File: src/rtl/chipinvaders_pkg.sv
// ----------------------------------------------------------------------------
// chipinvaders_pkg : shared types and constants for the invaders game blocks
// Revision: 1.0
// ----------------------------------------------------------------------------
`default_nettype none

package chipinvaders_pkg;

  typedef enum logic [1:0] {
    IDLE  = 2'd0,
    SCAN  = 2'd1,
    ROW   = 2'd2,
    OFFER = 2'd3
  } sched_state_t;

  localparam int LFSR_WIDTH = 8;
  // Right-shifting Galois mask for x^8+x^6+x^5+x^4+1
  localparam logic [LFSR_WIDTH-1:0] LFSR_POLY = 8'hB8;

endpackage

`default_nettype wire

File: src/rtl/lfsr8.sv
// ----------------------------------------------------------------------------
// lfsr8 : free-running 8-bit Galois LFSR, reloads SEED on reset
// Revision: 1.0
// ----------------------------------------------------------------------------
`default_nettype none

module lfsr8
  import chipinvaders_pkg::*;
#(
  parameter logic [LFSR_WIDTH-1:0] SEED = 8'hA5
) (
  input  logic                  clk,
  input  logic                  reset,
  output logic [LFSR_WIDTH-1:0] q
);

  logic [LFSR_WIDTH-1:0] lfsr_q;
  logic [LFSR_WIDTH-1:0] lfsr_d;

  always_comb begin
    lfsr_d = {1'b0, lfsr_q[LFSR_WIDTH-1:1]} ^ (lfsr_q[0] ? LFSR_POLY : '0);
  end

  always_ff @(posedge clk or posedge reset) begin
    if (reset) lfsr_q <= SEED;
    else       lfsr_q <= lfsr_d;
  end

  assign q = lfsr_q;

endmodule

`default_nettype wire

File: src/rtl/alien_bomb_scheduler.sv
// ----------------------------------------------------------------------------
// alien_bomb_scheduler : picks a firing column/row and a free bomb unit once
// every FIRE_INTERVAL frames and offers the launch over valid/ready.
// Revision: 1.0
// ----------------------------------------------------------------------------
`default_nettype none

module alien_bomb_scheduler
  import chipinvaders_pkg::*;
#(
  parameter int              NUM_ROWS      = 5,
  parameter int              NUM_COLUMNS   = 8,
  parameter int              NUM_BOMBS     = 3,
  parameter int              FIRE_INTERVAL = 32,
  parameter logic [7:0]      LFSR_SEED     = 8'hA5
) (
  input  logic                             clk,
  input  logic                             reset,
  input  logic                             frame_tick,
  input  logic                             enable,
  input  logic [NUM_ROWS*NUM_COLUMNS-1:0]  alive_matrix,
  input  logic [NUM_BOMBS-1:0]             bomb_busy,
  output logic                             launch_valid,
  input  logic                             launch_ready,
  output logic [$clog2(NUM_BOMBS)-1:0]     launch_slot,
  output logic [$clog2(NUM_COLUMNS)-1:0]   launch_col,
  output logic [$clog2(NUM_ROWS)-1:0]      launch_row,
  output logic                             no_targets,
  output logic [7:0]                       shots_fired
);

  localparam int SLOT_W = $clog2(NUM_BOMBS);
  localparam int COL_W  = $clog2(NUM_COLUMNS);
  localparam int ROW_W  = $clog2(NUM_ROWS);
  localparam int CNT_W  = $clog2(FIRE_INTERVAL);

  sched_state_t          state_q, state_d;
  logic [CNT_W-1:0]      frame_cnt_q, frame_cnt_d;
  logic                  fire_due_q, fire_due_d;
  logic [COL_W-1:0]      col_ptr_q, col_ptr_d;
  logic [COL_W-1:0]      scan_cnt_q, scan_cnt_d;
  logic [SLOT_W-1:0]     slot_q, slot_d;
  logic [COL_W-1:0]      col_q, col_d;
  logic [ROW_W-1:0]      row_q, row_d;
  logic                  valid_q, valid_d;
  logic                  no_targets_q, no_targets_d;
  logic [7:0]            shots_q, shots_d;

  logic [LFSR_WIDTH-1:0] lfsr_val;
  logic                  unused_lfsr_bits;
  logic [NUM_ROWS-1:0]   col_bits [NUM_COLUMNS];
  logic [SLOT_W-1:0]     free_slot;
  logic [ROW_W-1:0]      low_row;
  logic                  due_pulse;
  logic                  fire_clr;

  lfsr8 #(.SEED(LFSR_SEED)) u_lfsr (
    .clk   (clk),
    .reset (reset),
    .q     (lfsr_val)
  );

  assign unused_lfsr_bits = ^lfsr_val[LFSR_WIDTH-1:COL_W];

  // Column-major view of the formation: col_bits[c][r] is alien (r,c)
  for (genvar c = 0; c < NUM_COLUMNS; c++) begin : g_col
    for (genvar r = 0; r < NUM_ROWS; r++) begin : g_row
      assign col_bits[c][r] = alive_matrix[r*NUM_COLUMNS + c];
    end
  end

  always_comb begin
    free_slot = '0;
    for (int i = NUM_BOMBS-1; i >= 0; i--) begin
      if (!bomb_busy[i]) free_slot = SLOT_W'(i);
    end
  end

  // Highest live row index is the alien closest to the cannon
  always_comb begin
    low_row = '0;
    for (int r = 0; r < NUM_ROWS; r++) begin
      if (col_bits[col_q][r]) low_row = ROW_W'(r);
    end
  end

  assign due_pulse = enable && frame_tick && (frame_cnt_q == CNT_W'(FIRE_INTERVAL-1));

  always_comb begin
    state_d      = state_q;
    frame_cnt_d  = frame_cnt_q;
    col_ptr_d    = col_ptr_q;
    scan_cnt_d   = scan_cnt_q;
    slot_d       = slot_q;
    col_d        = col_q;
    row_d        = row_q;
    valid_d      = valid_q;
    shots_d      = shots_q;
    fire_clr     = 1'b0;
    no_targets_d = (alive_matrix == '0);

    if (!enable)         frame_cnt_d = '0;
    else if (frame_tick) frame_cnt_d = due_pulse ? '0 : frame_cnt_q + CNT_W'(1);

    case (state_q)
      IDLE: begin
        if (fire_due_q && enable && |(~bomb_busy)) begin
          slot_d     = free_slot;
          col_ptr_d  = lfsr_val[COL_W-1:0];
          scan_cnt_d = '0;
          state_d    = SCAN;
        end
      end
      SCAN: begin
        if (!enable) begin
          fire_clr = 1'b1;
          state_d  = IDLE;
        end else if (|col_bits[col_ptr_q]) begin
          col_d   = col_ptr_q;
          state_d = ROW;
        end else if (scan_cnt_q == COL_W'(NUM_COLUMNS-1)) begin
          fire_clr = 1'b1;
          state_d  = IDLE;
        end else begin
          col_ptr_d  = col_ptr_q + COL_W'(1);
          scan_cnt_d = scan_cnt_q + COL_W'(1);
        end
      end
      ROW: begin
        if (!enable) begin
          fire_clr = 1'b1;
          state_d  = IDLE;
        end else if (|col_bits[col_q]) begin
          row_d   = low_row;
          valid_d = 1'b1;
          state_d = OFFER;
        end else begin
          // Column was emptied by a kill after SCAN chose it
          col_ptr_d = col_ptr_q + COL_W'(1);
          state_d   = SCAN;
        end
      end
      OFFER: begin
        if (valid_q && launch_ready) begin
          valid_d  = 1'b0;
          shots_d  = shots_q + 8'd1;
          fire_clr = 1'b1;
          state_d  = IDLE;
        end else if (!enable) begin
          valid_d  = 1'b0;
          fire_clr = 1'b1;
          state_d  = IDLE;
        end
      end
      default: state_d = IDLE;
    endcase

    // A due landing on the consuming cycle is dropped along with the old one
    if (!enable || fire_clr) fire_due_d = 1'b0;
    else if (due_pulse)      fire_due_d = 1'b1;
    else                     fire_due_d = fire_due_q;
  end

  always_ff @(posedge clk or posedge reset) begin
    if (reset) begin
      state_q      <= IDLE;
      frame_cnt_q  <= '0;
      fire_due_q   <= 1'b0;
      col_ptr_q    <= '0;
      scan_cnt_q   <= '0;
      slot_q       <= '0;
      col_q        <= '0;
      row_q        <= '0;
      valid_q      <= 1'b0;
      no_targets_q <= 1'b0;
      shots_q      <= '0;
    end else begin
      state_q      <= state_d;
      frame_cnt_q  <= frame_cnt_d;
      fire_due_q   <= fire_due_d;
      col_ptr_q    <= col_ptr_d;
      scan_cnt_q   <= scan_cnt_d;
      slot_q       <= slot_d;
      col_q        <= col_d;
      row_q        <= row_d;
      valid_q      <= valid_d;
      no_targets_q <= no_targets_d;
      shots_q      <= shots_d;
    end
  end

  assign launch_valid = valid_q;
  assign launch_slot  = slot_q;
  assign launch_col   = col_q;
  assign launch_row   = row_q;
  assign no_targets   = no_targets_q;
  assign shots_fired  = shots_q;

  a_slot_stays_free: assert property (@(posedge clk) disable iff (reset)
    (state_q == OFFER) |-> !$rose(bomb_busy[slot_q]));

endmodule

`default_nettype wire

File: config.mk
export PLATFORM = ihp-sg13g2
export DESIGN_NAME = alien_bomb_scheduler
export DESIGN_NICKNAME = d
export VERILOG_FILES = /design/src/rtl/chipinvaders_pkg.sv /design/src/rtl/lfsr8.sv /design/src/rtl/alien_bomb_scheduler.sv
export SDC_FILE = /design/constraint.sdc
export NUM_CORES = 1
export LEC_CHECK = 0
export ABC_AREA = 1
export BUFFER_PORTS_ARGS = -buffer_cell sg13g2_buf_2
export CAP_MARGIN = 20
export CORE_UTILIZATION = 45
export DETAILED_ROUTE_END_ITERATION = 16
export PLACE_DENSITY_LB_ADDON = 0.25
export SYNTH_ARGS = -nofsm -noshare
export SYNTH_HDL_FRONTEND = slang
export SYNTH_SLANG_ARGS = --single-unit
File: constraint.sdc
create_clock -name clk -period 1.45 [get_ports clk]
set_input_delay 0.145 -clock clk [delete_from_list [all_inputs] [get_ports clk]]
set_output_delay 0.145 -clock clk [all_outputs]
set_load 0.005 [all_outputs]
File: ihp-sg13g2_excerpts/config.mk
# From ihp-sg13g2/config.mk (excerpt)
# The design's config.mk overrides what is set with ?=.
export DONT_USE_CELLS += \
sg13g2_lgcp_1 \
sg13g2_sighold \
sg13g2_slgcp_1 \
sg13g2_dfrbp_2
export MIN_ROUTING_LAYER    ?= Metal2
export MAX_ROUTING_LAYER    ?= Metal5
File: ihp-sg13g2_excerpts/tech.lef
# From ihp-sg13g2/lef/sg13g2_tech.lef (excerpt)
LAYER Metal2
  TYPE ROUTING ;
  DIRECTION VERTICAL ;
  PITCH 0.48 ;
  WIDTH 0.20 ;
END Metal2
LAYER Metal3
  TYPE ROUTING ;
  DIRECTION HORIZONTAL ;
  PITCH 0.42 ;
  WIDTH 0.20 ;
END Metal3
LAYER Metal4
  TYPE ROUTING ;
  DIRECTION VERTICAL ;
  PITCH 0.48 ;
  WIDTH 0.20 ;
END Metal4
LAYER Metal5
  TYPE ROUTING ;
  DIRECTION HORIZONTAL ;
  PITCH 0.42 ;
  WIDTH 0.20 ;
END Metal5
# From ihp-sg13g2/lef/sg13g2_stdcell.lef (excerpt)
SITE CoreSite
  CLASS CORE ;
  SIZE 0.48 BY 3.78 ;
END CoreSite
File: ihp-sg13g2_excerpts/setRC.tcl
# From ihp-sg13g2/setRC.tcl (excerpt)
# kohm/um and pF/um, for estimates until the routed wires are extracted.
set_layer_rc -layer Metal2 -resistance 2.53519E-03 -capacitance 1.69121E-04
set_layer_rc -layer Metal3 -resistance 1.54329E-03 -capacitance 1.82832E-04
set_layer_rc -layer Metal4 -resistance 6.31424E-04 -capacitance 1.66454E-04
set_layer_rc -layer Metal5 -resistance 6.84051E-04 -capacitance 8.57431E-05
set_wire_rc -signal -resistance 2.07259E-03 -capacitance 1.73072E-04
set_wire_rc -clock -resistance 2.48603E-03 -capacitance 1.44812E-04
File: ihp-sg13g2_excerpts/cells.lib
/* An excerpt, not the whole library; the values are those that the flow read. It holds, for a
   selection of cell families, the type with the most total area after synthesis of the first run.
   Some cells of the worst setup path after layout of the first run are included. Delay tables are
   given for some arcs of that path, cut to the rows and columns near its slews and loads. Further
   tables are examples, with their first few index points only. Everything else is left out. */
/* ihp-sg13g2/lib/sg13g2_stdcell_typ_1p20V_25C.lib */
library (sg13g2_stdcell_typ_1p20V_25C) {
  delay_model : table_lookup;
  capacitive_load_unit (1,pf);
  leakage_power_unit : "1pW";
  time_unit : "1ns";
  voltage_unit : "1V";
  nom_temperature : 25;
  nom_voltage : 1.2;
  operating_conditions (sg13g2_stdcell_typ_1p20V_25C) {
    process : 1;
    temperature : 25;
    voltage : 1.2;
  }
  lu_table_template (TIMING_DELAY_7x7ds1) {
    variable_1 : input_net_transition;
    variable_2 : total_output_net_capacitance;
  }
  power_lut_template (passive_POWER_7x1ds1) {
    variable_1 : input_transition_time;
  }
  cell (sg13g2_buf_1) {
    area : 7.2576;
    pin (X) {
      direction : "output";
      function : "A";
      timing () {
        related_pin : "A";
        timing_sense : positive_unate;
        timing_type : combinational;
        cell_rise (TIMING_DELAY_7x7ds1) {
          index_1 ("0.0186, 0.0966");
          index_2 ("0.001, 0.0234, 0.039");
          values ( \
            "0.0497009, 0.115315, 0.158891", \
            "0.0829743, 0.149228, 0.192875" \
          );
        }
      }
    }
    pin (A) {
      direction : "input";
      capacitance : 0.00226339;
    }
  }
  cell (sg13g2_dfrbpq_1) {
    area : 48.9888;
    cell_leakage_power : 510.516;
    pin (Q) {
      direction : "output";
      function : "IQ";
      timing () {
        related_pin : "CLK";
        timing_sense : non_unate;
        timing_type : rising_edge;
        cell_rise (TIMING_DELAY_7x7ds1) {
          index_1 ("0.0186, 0.0966, 0.174");
          index_2 ("0.039, 0.0648");
          values ( \
            "0.264872, 0.336742", \
            "0.303134, 0.374646", \
            "0.328671, 0.400172" \
          );
        }
      }
    }
    pin (CLK) {
      direction : "input";
      capacitance : 0.00276968;
      internal_power () {
        rise_power (passive_POWER_7x1ds1) {
          index_1 ("0.0186, 0.0966, 0.174");
          values ( \
            "0.0110468, 0.0106605, 0.0106869" \
          );
        }
      }
    }
    pin (D) {
      direction : "input";
      capacitance : 0.00141962;
    }
    pin (RESET_B) {
      direction : "input";
      capacitance : 0.00508666;
    }
    ff (IQ,IQN) {
      clear : "RESET_B'";
      clocked_on : "CLK";
      next_state : "D";
    }
  }
  cell (sg13g2_inv_1) {
    area : 5.4432;
    cell_leakage_power : 63.0032;
    pin (Y) {
      direction : "output";
      function : "!(A)";
    }
    pin (A) {
      direction : "input";
      capacitance : 0.00286745;
    }
  }
  cell (sg13g2_nand2_1) {
    area : 7.2576;
    cell_leakage_power : 81.2456;
    pin (Y) {
      direction : "output";
      function : "!(A*B)";
      timing () {
        related_pin : "B";
        timing_sense : negative_unate;
        timing_type : combinational;
        cell_fall (TIMING_DELAY_7x7ds1) {
          index_1 ("0.0186, 0.0966");
          index_2 ("0.001, 0.0234");
          values ( \
            "0.0350609, 0.128175", \
            "0.0596944, 0.16506" \
          );
        }
      }
    }
    pin (A) {
      direction : "input";
      capacitance : 0.00288593;
    }
    pin (B) {
      direction : "input";
      capacitance : 0.00297812;
    }
  }
  cell (sg13g2_nand3_1) {
    area : 9.072;
    pin (Y) {
      direction : "output";
      function : "!(A*B*C)";
      timing () {
        related_pin : "A";
        timing_sense : negative_unate;
        timing_type : combinational;
        cell_fall (TIMING_DELAY_7x7ds1) {
          index_1 ("0.0186, 0.0966, 0.174");
          index_2 ("0.001, 0.0234");
          values ( \
            "0.0439296, 0.180243", \
            "0.0694206, 0.217081", \
            "0.0856332, 0.252329" \
          );
        }
      }
    }
    pin (A) {
      direction : "input";
      capacitance : 0.00287977;
    }
    pin (B) {
      direction : "input";
      capacitance : 0.00300949;
    }
    pin (C) {
      direction : "input";
      capacitance : 0.00297917;
    }
  }
  cell (sg13g2_nor2_1) {
    area : 7.2576;
    cell_leakage_power : 82.9235;
    pin (Y) {
      direction : "output";
      function : "!(A+B)";
    }
    pin (A) {
      direction : "input";
      capacitance : 0.00304068;
    }
    pin (B) {
      direction : "input";
      capacitance : 0.00291906;
    }
  }
  cell (sg13g2_nor2_2) {
    area : 10.8864;
    pin (Y) {
      direction : "output";
      function : "!(A+B)";
      timing () {
        related_pin : "B";
        timing_sense : negative_unate;
        timing_type : combinational;
        cell_rise (TIMING_DELAY_7x7ds1) {
          index_1 ("0.0186, 0.0966");
          index_2 ("0.001, 0.0234");
          values ( \
            "0.0310609, 0.0993172", \
            "0.0515849, 0.133242" \
          );
        }
      }
    }
    pin (A) {
      direction : "input";
      capacitance : 0.00580332;
    }
    pin (B) {
      direction : "input";
      capacitance : 0.00560432;
    }
  }
  cell (sg13g2_o21ai_1) {
    area : 9.072;
    cell_leakage_power : 126.64;
    pin (Y) {
      direction : "output";
      function : "!((A1+A2)*B1)";
    }
    pin (A1) {
      direction : "input";
      capacitance : 0.00337155;
    }
    pin (A2) {
      direction : "input";
      capacitance : 0.0033406;
    }
    pin (B1) {
      direction : "input";
      capacitance : 0.00320963;
    }
  }
}
# Use of the excerpt's cells after synthesis of the first run
synth_cells_by_type:
  columns: ["cell_type", "count", "area_um2"]
  rows:
  - ["dfrbpq_1", 40, 1959.6]
  - ["nand2_1", 60, 435.5]
  - ["nand3_1", 40, 362.9]
  - ["nor2_1", 49, 355.6]
  - ["inv_1", 36, 196.0]
  - ["o21ai_1", 19, 172.4]
  - ["nor2_2", 2, 21.8]
  - ["types not in the excerpt (21)", 91, 1037.8]
  - ["total", 337, 4541.4]

# Worst setup path after layout of the first run, arc by arc
# With extracted wires. A load is pins plus wire; the timer also models wire resistance, so a delay can differ from the table's value at that load.
layout_path_start:
  path_type: "register -> register"
  launch_clock_arrival_ns: 0.2180
layout_path_arcs:
  columns: ["cell_type", "arc", "edges", "wire_delay_in_ns", "input_slew_ns", "output_load_pF", "arc_delay_ns"]
  rows:
  - ["dfrbpq_1", "CLK -> Q", "rise -> rise", 0.0000, 0.0415, 0.0394, 0.2768]
  - ["buf_2", "A -> X", "rise -> rise", 0.0005, 0.1647, 0.0329, 0.1652]
  - ["nand2_1", "B -> Y", "rise -> fall", 0.0002, 0.0790, 0.0051, 0.0730]
  - ["nand3_1", "B -> Y", "fall -> rise", 0.0000, 0.0457, 0.0048, 0.0508]
  - ["nand3_1", "C -> Y", "rise -> fall", 0.0000, 0.0554, 0.0038, 0.0868]
  - ["nand2_1", "A -> Y", "fall -> rise", 0.0000, 0.0637, 0.0101, 0.0660]
  - ["nand3_1", "A -> Y", "rise -> fall", 0.0002, 0.0586, 0.0064, 0.0913]
  - ["nor2_2", "B -> Y", "fall -> rise", 0.0001, 0.0797, 0.0065, 0.0664]
  - ["nor2b_2", "A -> Y", "rise -> fall", 0.0001, 0.0539, 0.0253, 0.0648]
  - ["nand2_2", "B -> Y", "fall -> rise", 0.0001, 0.0553, 0.0331, 0.0882]
  - ["buf_1", "A -> X", "rise -> rise", 0.0002, 0.0833, 0.0035, 0.0846]
  - ["nand3_1", "A -> Y", "rise -> fall", 0.0000, 0.0265, 0.0020, 0.0525]
layout_path_end:
  t_arrival_ns: 1.3859
  t_required_ns: 1.5470
  setup_slack_ns: 0.1611

==> qor.csv, run 1 <==
metric,value,unit
status,"complete, no violations",
antenna_cells,0,
vias,2338,
drv_cap,0,
die_x,135,um
slew_headroom,91.0,%
start_util,46.3,%
crit_arrival,1390,ps
crit_top_cell,nand3_1,
netlist_area,4540,um^2
period_share,88.9,%
dp_slack,73.7,ps
drt_first_pass_iters,4,
area_growth,15.9,%
dp_hpwl,7320,um
syn_nets,385,
fin_cells,422,
die_h,135,um
startpoint_type,flop,
worstHoldPathType,in2reg,
clk_path_buf_depth,2,
setup-violations-final,0,
grt_pass1_wl,14300,um
leakagePower,304,nW
setup_slack,161,ps
fp-row-count,26,
reg2reg_depth,11,
htree_levels,3,
grt_max_degree,9,
worstPathCellList,buf_2 -> nand2_1 -> nand3_1 -> nand3_1 -> nand2_1 -> nand3_1 -> nor2_2 -> nor2b_2 -> nand2_2 -> buf_1 -> nand3_1,
cts_hold_buf,0,
rrSetupSlack,160,ps
ant_nets,0,
wl,8800,um
fin_crit,1290,ps
layout-drive-gt1-share,21.8,%
clock.fmax,0.776,GHz
synth_top_cell_by_area,dfrbpq_1,
worstSetupPathType,reg2reg,
ys_seq_area_share,43.1,%
clock_skew,3.59,ps
holdWs,109,ps
io_buffers,65,
netlist_top_cells_area,"dfrbpq_1 (43%), nand2_1 (9.6%), nand3_1 (8.0%)",
rsz0062_at_grt,false,
cts_buffers,9,
cts_root_buffer,buf_4,
synth_top_flop_cell,dfrbpq_1,
netlist.area_leader.share,43.1,%
synth_warnings,1,
end_kind,flop,
drt_iter0_drc,160,
drv_fanout,0,
tritoncts,done,
synth_cells,337,
required,1550,ps
yosysMostFrequentCell,nand2_1,
cp_num_buf_inv,2,
ys_ff_latch,40,
nets,472,
gp_congestion,0.489,
drc,0,
crit_family,simple AND/OR/NAND/NOR gates,
ir_drop,0.00774,V
power_density,708,nW/um^2
cp_max_fo,8,
path_depth,11,
slew_violations,0,
grt_antenna_before_repair,0,
synth_cell_types,28,
clock_sinks,40,
slowest_stage,dfrbpq_1,
detail_route.vias_per_cell,5.54,
worstSkewPairLatency,220,ps
max_slew.worst_pin.slew,226,ps
syn_avg_cell_area,13.5,um^2
hold_depth,3,
path_clk_slew,40,ps
grtUsageTotal,6.90,%
wire_per_inst,20.8,um
finalSetupTns,0,ps
ios,66,
grt_pass1_vias,2463,
synth_top_cells_by_count,"nand2_1 (60), nor2_1 (49), dfrbpq_1 (40), nand3_1 (40), inv_1 (36)",
grt-ovfl-total,0,
max_stage_delay,280,ps
die-area,18300,um^2
dp.cells,412,
coreArea,9810,um^2
hold_violations,0,
taps,0,
cells in the final DEF, fill, tap and decap left out:
cell type,count
nand2b_1,23
nor2_1,49
o21ai_1,19
buf_1,13
nand4_1,4
and3_1,1
or2_1,1
inv_8,1
nor2_2,2
nor2b_2,1
nand3b_1,4
buf_8,1
a21oi_1,7
dfrbpq_1,39
nand3_1,40
nor4_1,4
nand2_1,60
buf_4,9
xnor2_1,6
buf_2,68
nand2_2,6
nand2b_2,1
inv_4,1
dfrbpq_2,1
inv_2,1
nor3_1,9
xor2_1,5
inv_1,36
nor2b_1,9
and2_1,1
sequential cells by signal, summed over array words and instances (netlist names):
register,cells
shots_fired,8
u_lfsr.q,8
frame_cnt_q,5
col_ptr_q,3
launch_col,3
launch_row,3
scan_cnt_q,3
launch_slot,2
state_q,2
fire_due_q,1
launch_valid,1
no_targets,1
logic make-up (layout without fill, tap and decap cells):
logic type	count (synthesis)	count (layout)	synth area share [%]
AND/OR/NAND/NOR	215	215	39.8
buffers and inverters	45	130	8.31
flip-flops	40	40	43.1
AO/OA/AOI/OAI	26	26	5.19
XOR/XNOR	11	11	3.52
worst reg2reg max path: stages (launching register included):
cell	delay (ps)
dfrbpq_1	280
buf_2	170
nand2_1	70
nand3_1	50
nand3_1	90
nand2_1	70
nand3_1	90
nor2_2	70
nor2b_2	60
nand2_2	90
buf_1	80
nand3_1	50
through the flow:
stage                     utilization [%]  cell area (um^2)  power, mW
after floorplan                         -              4540       2.98
after global placement               52.2              5120       3.26
after detailed placement             52.2              5120       3.28
after CTS                            53.5              5250       3.73
after global routing                 53.6              5260       3.99
final                                53.6              5260       3.72
final timing paths:
| check | from | endpoint |
|---|---|---|
| max | launch_col[0] | state_q[1] |
| max reg2reg | launch_col[0] | state_q[1] |
| min in group asynchronous | reset | shots_fired[1] |
| min reg2reg | u_lfsr.q[3] | u_lfsr.q[2] |
| min | bomb_busy[0] | launch_slot[0] |
| max in group asynchronous | reset | launch_valid |
final cells by class:
| class | instances | area (um^2) |
|---|---|---|
| clock buffer | 9 | 131 |
| fill | 596 | 4550 |
| inverter | 39 | 232 |
| multi-input combinational | 252 | 2200 |
| sequential | 40 | 1960 |
| timing repair buffer | 82 | 735 |
layer usage:
metal / part of all wire (%) / global-route usage (%) / routed length [um] / up-vias
Metal3: 45 / 11.0 / 3930 / 30
Metal5: 0 / 0 / 0 / -
Metal2: 53 / 17.0 / 4670 / 1029
Metal1: - / - / - / 1279
Metal4: 2.3 / 0.309 / 198 / 0
where the power goes:
group | internal (mW) | switching (mW) | total, mW
logic | 0.592 | 0.738 | 1.33
registers | 1.78 | 0.159 | 1.94
clock network | 0.227 | 0.227 | 0.455
repair_timing:
item | in CTS | in global routing
endpoints found under the hold margin | 0 | 0
setup buffers | 0 | 1
endpoints found under the setup margin | 0 | 8
gates resized for setup | 0 | 4
(Power assumes the default switching activity.)
==> run 2, diff against run 1 <==
- CORE_UTILIZATION: 45 -> 55
==> run 2 against run 1 <==
  * Setup slack lost 18 ps
  * Register-to-register slack lost 20 ps
  * Total power shrank 0.48%
  * First-iteration DRC count shrank 28%
  * Sequential power is essentially flat
  * Clock power is essentially flat
  * Largest cell class unchanged
  * Design area shrank 0.83%
  * Flip-flop and latch count is the same
  * Routed wire length shrank 0.68%
  * Critical path type unchanged
==> qor.csv, run 2 (synthesis results as in run 1) <==
metric,value,unit,change
grt-ovfl-total,0,,unchanged
cts_buffers,9,,unchanged
tritoncts,done,,
grt_max_degree,9,,unchanged
setup-violations-final,0,,unchanged
antenna_cells,0,,unchanged
wl,8740,um,-0.68%
power_density,710,nW/um^2,+0.35%
crit_arrival,1400,ps,about the same
drt_iter0_drc,116,,-28%
worstHoldPathType,in2reg,,
grt_antenna_before_repair,0,,unchanged
path_clk_slew,40,ps,about the same
rrSetupSlack,140,ps,-20 ps
fillers,423,,-29%
top_layer_used,Metal4,,
cp_num_buf_inv,1,,-1
fin_cells,418,,-0.95%
nets,468,,-0.85%
vias,2367,,+1.2%
slowest_stage,dfrbpq_1,,
clk_path_buf_depth,2,,unchanged
drc,0,,unchanged
drv_fanout,0,,unchanged
layout-drive-gt1-share,22.0,%,+0.21 points
clock.fmax,0.765,GHz,-1.4%
fp-row-count,23,,-12%
die_h,126,um,-7.1%
coreArea,7850,um^2,-20%
wl_metal4,207,um,+4.5%
r2r_end,launch_row[1],,
htree_levels,3,,unchanged
grt_pass1_wl,14100,um,-1.1%
wirelength_metal2,4760,um,+1.9%
reg2reg_depth,11,,unchanged
period_share,90.1,%,+1.2 points
leakagePower,187,nW,-39%
hold_start,bomb_busy[0],,
hold_violations,0,,unchanged
fin_crit,1310,ps,+18.1 ps
grtUsageTotal,7.97,%,+1.1 points
rsz0062_at_grt,false,,
cp_max_fo,8,,unchanged
finalPower,3.71,mW,-0.48%
finalSetupTns,0,ps,unchanged
detail_route.vias_per_cell,5.66,,+2.2%
worstPathCellList,buf_2 -> nor2_1 -> nor2_1 -> nand2_1 -> nand3_1 -> nand2_1 -> nand3_1 -> nor2_2 -> nor2b_2 -> nand2_2 -> o21ai_1,,
wl_metal3,3770,um,-4.0%
required,1550,ps,about the same
die_x,126,um,-7.1%
grt_pass1_vias,2390,,-3.0%
startpoint_type,flop,,
io_buffers,65,,unchanged
final_cell_mix,"buf_2 (70), nand2_1 (60), nor2_1 (49)",,
dp.cells,409,,-0.73%
status,"complete, no violations",,
max_stage_delay,260,ps,-20 ps
crit_family,simple AND/OR/NAND/NOR gates,,
gp_congestion,0.482,,-1.4%
holdWs,102,ps,-6.64 ps
worstSetupPathType,reg2reg,,
whs_endpoint,launch_slot[0],,
area_growth,14.9,%,
end_kind,flop,,
slew_violations,0,,unchanged
wire_per_inst,20.9,um,+0.27%
ir_drop,0.00609,V,-21%
start_util,57.9,%,+12 points
postCtsSetupRepairBufs,0,,unchanged
dp_hpwl,7300,um,-0.26%
clock_sinks,40,,unchanged
r2r_start,launch_col[2],,
ios,66,,unchanged
die-area,15800,um^2,-14%
drt_first_pass_iters,4,,unchanged
taps,0,,unchanged
drv_cap,0,,unchanged
worstSkewPairLatency,230,ps,about the same
hold_depth,3,,unchanged
final_common_cell,buf_2,,
cts_root_buffer,buf_4,,
slew_headroom,89.7,%,-1.2 points
max_slew.worst_pin.slew,257,ps,+31.1 ps
clock_skew,4.85,ps,+1.26 ps
ant_nets,0,,unchanged
==> run 2: layout make-up <==
type | instances | area, um^2 | area share (%)
Multi-Input combinational cell | 252 | 2200 | 42.2
Sequential cell | 40 | 1960 | 37.5
Timing Repair Buffer | 78 | 693 | 13.3
Inverter | 39 | 232 | 4.45
Clock buffer | 9 | 131 | 2.50
==> run 2: stage by stage <==
stage          setup slack (ps)  util [%]  instance area, um^2
5_1_grt                    1.30      66.5                 5220
6_report                    143      66.5                 5220
4_1_cts                    97.3      66.5                 5210
2_1_floorplan               307         -                 4540
3_3_place_gp                167      64.8                 5080
3_5_place_dp                118      64.8                 5080
==> run 2: timing repair <==
action | CTS | global route
hold buffers | 0 | 0
endpoints found under the setup margin | 0 | 8
gates resized for setup | 0 | 3
==> run 2: tightest hold or removal path: cells and delay by family <==
family	cells	cell delay (ps)
simple gates	1	40
buf+inv	1	70
compound gates	1	50
==> run 2: worst max-delay path by stage <==
stage | from | to | depth (start not counted)
floorplan | launch_col[2] | launch_row[0] | 11
global route | launch_col[2] | launch_row[1] | 11
CTS | launch_col[2] | launch_row[1] | 11
global placement | launch_col[2] | launch_row[1] | 11
finish | launch_col[2] | launch_row[1] | 11
detailed placement | launch_col[2] | launch_row[1] | 11
==> run 2: metal layers <==
layer   GRT usage, %  up-vias
Metal5             0        -
Metal4             0        0
Metal3          12.1       47
Metal2          20.9     1049
Metal1             -     1271
==> run 2: report_power, final <==
group	total, mW	switching (mW)	internal, mW
clock	0.457	0.230	0.227
sequential	1.92	0.147	1.78
combinational	1.33	0.758	0.567
total	3.71	1.14	2.57
==> run 3, diff against run 2 <==
- PLACE_DENSITY: default -> 0.82
- PLACE_DENSITY_LB_ADDON: 0.25 -> default
==> run 3 against run 2 <==
  * Core utilization up 0.28 points
  * Hold slack better by 6.6 ps
  * Non-clock buffer count up 3
  * Count of clock-buffer cells in the layout unchanged
  * Register-to-register slack better by 20 ps
  * Via count up 0.89%
  * Maximum frequency up 1.3%
  * Critical path depth down 1
==> qor.csv, run 3 (synthesis results as in run 1) <==
metric,value,unit,change
status,"complete, no violations",,
die_h,126,um,unchanged
drc,0,,unchanged
slew_violations,0,,unchanged
multi_input_area,2200,um^2,unchanged
wl,9080,um,+3.9%
switchingPower,1.16,mW,+1.8%
setup-violations-final,0,,unchanged
htree_levels,3,,unchanged
slew_headroom,90.8,%,+1.1 points
r2r_end,launch_row[2],,
cts_hold_buf,0,,unchanged
die_x,126,um,unchanged
dp_hpwl,7410,um,+1.4%
finalSetupTns,0,ps,unchanged
hold_violations,0,,unchanged
reg2reg_depth,10,,-1
detail_route.vias_per_cell,5.67,,+0.17%
clock_sinks,40,,unchanged
crit_arrival,1380,ps,-20 ps
holdWs,109,ps,+6.59 ps
seq_area,1960,um^2,about the same
grt-ovfl-total,0,,unchanged
final_common_cell,buf_2,,
fillers,424,,+0.24%
leakagePower,187,nW,+0.17%
grt_max_degree,9,,unchanged
max_slew.worst_pin.slew,230,ps,-27.1 ps
grtUsageTotal,8.13,%,+0.16 points
layout-drive-gt1-share,21.9,%,-0.16 points
r2r_start,launch_col[0],,
tritoncts,done,,
clk_path_buf_depth,2,,unchanged
fin_crit,1290,ps,-16.3 ps
clock_skew,4.04,ps,-0.808 ps
taps,0,,unchanged
rrSetupSlack,160,ps,+20 ps
grt_pass1_vias,2402,,+0.50%
drv_cap,0,,unchanged
fp-row-count,23,,unchanged
worstSkewPairLatency,220,ps,about the same
nets,471,,+0.64%
grt_antenna_before_repair,0,,unchanged
area_growth,15.4,%,
rsz0062_at_grt,false,,
die-area,15800,um^2,unchanged
endpoint,launch_row[2],,
final_cell_mix,"buf_2 (69), nand2_1 (60), nor2_1 (49)",,
swShare,31.0,%,+0.35 points
cp_max_fo,8,,unchanged
comb_power_share,35.9,%,+0.2 points
coreArea,7850,um^2,unchanged
drv_fanout,0,,unchanged
worstHoldPathType,in2reg,,
intPower,2.57,mW,about the same
cts_root_buffer,buf_4,,
drt_iter0_drc,177,,+53%
setup_slack,159,ps,+16.3 ps
cts_buffers,9,,unchanged
startpoint_type,flop,,
ant_nets,0,,unchanged
gp_congestion,0.518,,+7.5%
clock.fmax,0.775,GHz,+1.3%
path_clk_slew,40,ps,about the same
cp-startpoint,launch_col[0],,
max_stage_delay,250,ps,about the same
power_frac_clock,12.4,%,about the same
period_share,89.0,%,-1.1 points
ir_drop,0.0109,V,+80%
power_density,711,nW/um^2,+0.19%
vias,2388,,+0.89%
end_kind,flop,,
hold_depth,3,,unchanged
io_buffers,65,,unchanged
grt_pass1_wl,14400,um,+1.5%
ios,66,,unchanged
slowest_stage,dfrbpq_1,,
drt_first_pass_iters,4,,unchanged
worstPathCellList,buf_2 -> nor2_1 -> nand3b_1 -> nand3_1 -> nand2_1 -> nand3_1 -> nor2_2 -> nor2b_2 -> nand2_2 -> o21ai_1,,
post-route-util,66.8,%,+0.28 points
wire_per_inst,21.6,um,+3.2%
crit_top_cell,nand3_1,,
dp_slack,71.6,ps,-46.1 ps
worstSetupPathType,reg2reg,,
antenna_cells,0,,unchanged
start_util,57.9,%,unchanged
p_seq_share,51.7,%,-0.2 points
required,1540,ps,about the same
## run 3: cell count changes in the layout (fill, tap and decap cells not counted)
cell	change
buf_2	-1
dfrbpq_1	-1
dfrbpq_2	+1
buf_1	+4
## run 3: worst min path at each step
| stage | from | end | slack (ps) |
|---|---|---|---|
| after floorplan | u_lfsr.q[3] | u_lfsr.q[2] | 210 |
| after global placement | u_lfsr.q[3] | u_lfsr.q[2] | 220 |
| after detailed placement | u_lfsr.q[7] | u_lfsr.q[6] | 220 |
| after CTS | bomb_busy[0] | launch_slot[0] | 90 |
| after global routing | bomb_busy[0] | launch_slot[0] | 90 |
| final | frame_tick | frame_cnt_q[0] | 110 |
## run 3: final cells by class
type                    count  area share (%)
repair buffers             81            13.6
flip-flops and latches     40            37.4
clock buffers               9            2.49
inverters                  39            4.43
multi-input cells         252            42.1
## run 3: critical path: cells and delay by family (launching register included)
family                 cells  cell delay, ps
AO/OA/AOI/OAI              1             100
flip-flops                 1             250
AND/OR/NAND/NOR            8             650
buffers and inverters      1             160
## run 3: repair_timing
action | CTS | global route
resized for setup | 0 | 2
endpoints found under the setup margin | 0 | 8
setup buffers | 0 | 0
## run 3: through the flow
step	area, um^2	total power [mW]	std cells
floorplan	4540	2.98	337
global placement	5110	3.22	412
CTS	5240	3.72	421
detailed placement	5110	3.26	412
finish	5240	3.73	421
global route	5240	3.96	421
## run 3: metal layers
metal	track usage [%]	vias to the layer above	share of wire [%]	wire, um
Metal1	-	1277	-	-
Metal2	21.8	1058	56	5050
Metal3	11.9	51	42	3800
Metal4	0	2	2.5	230
Metal5	0	-	0.011	1
## run 3: power by group through the flow
stage          clock [mW]  combinational [mW]  sequential, mW
2_1_floorplan           0                1.06            1.92
4_1_cts             0.474                1.32            1.93
3_3_place_gp            0                1.29            1.93
6_report            0.462                1.34            1.93
3_5_place_dp            0                1.31            1.94
5_1_grt             0.516                1.49            1.95
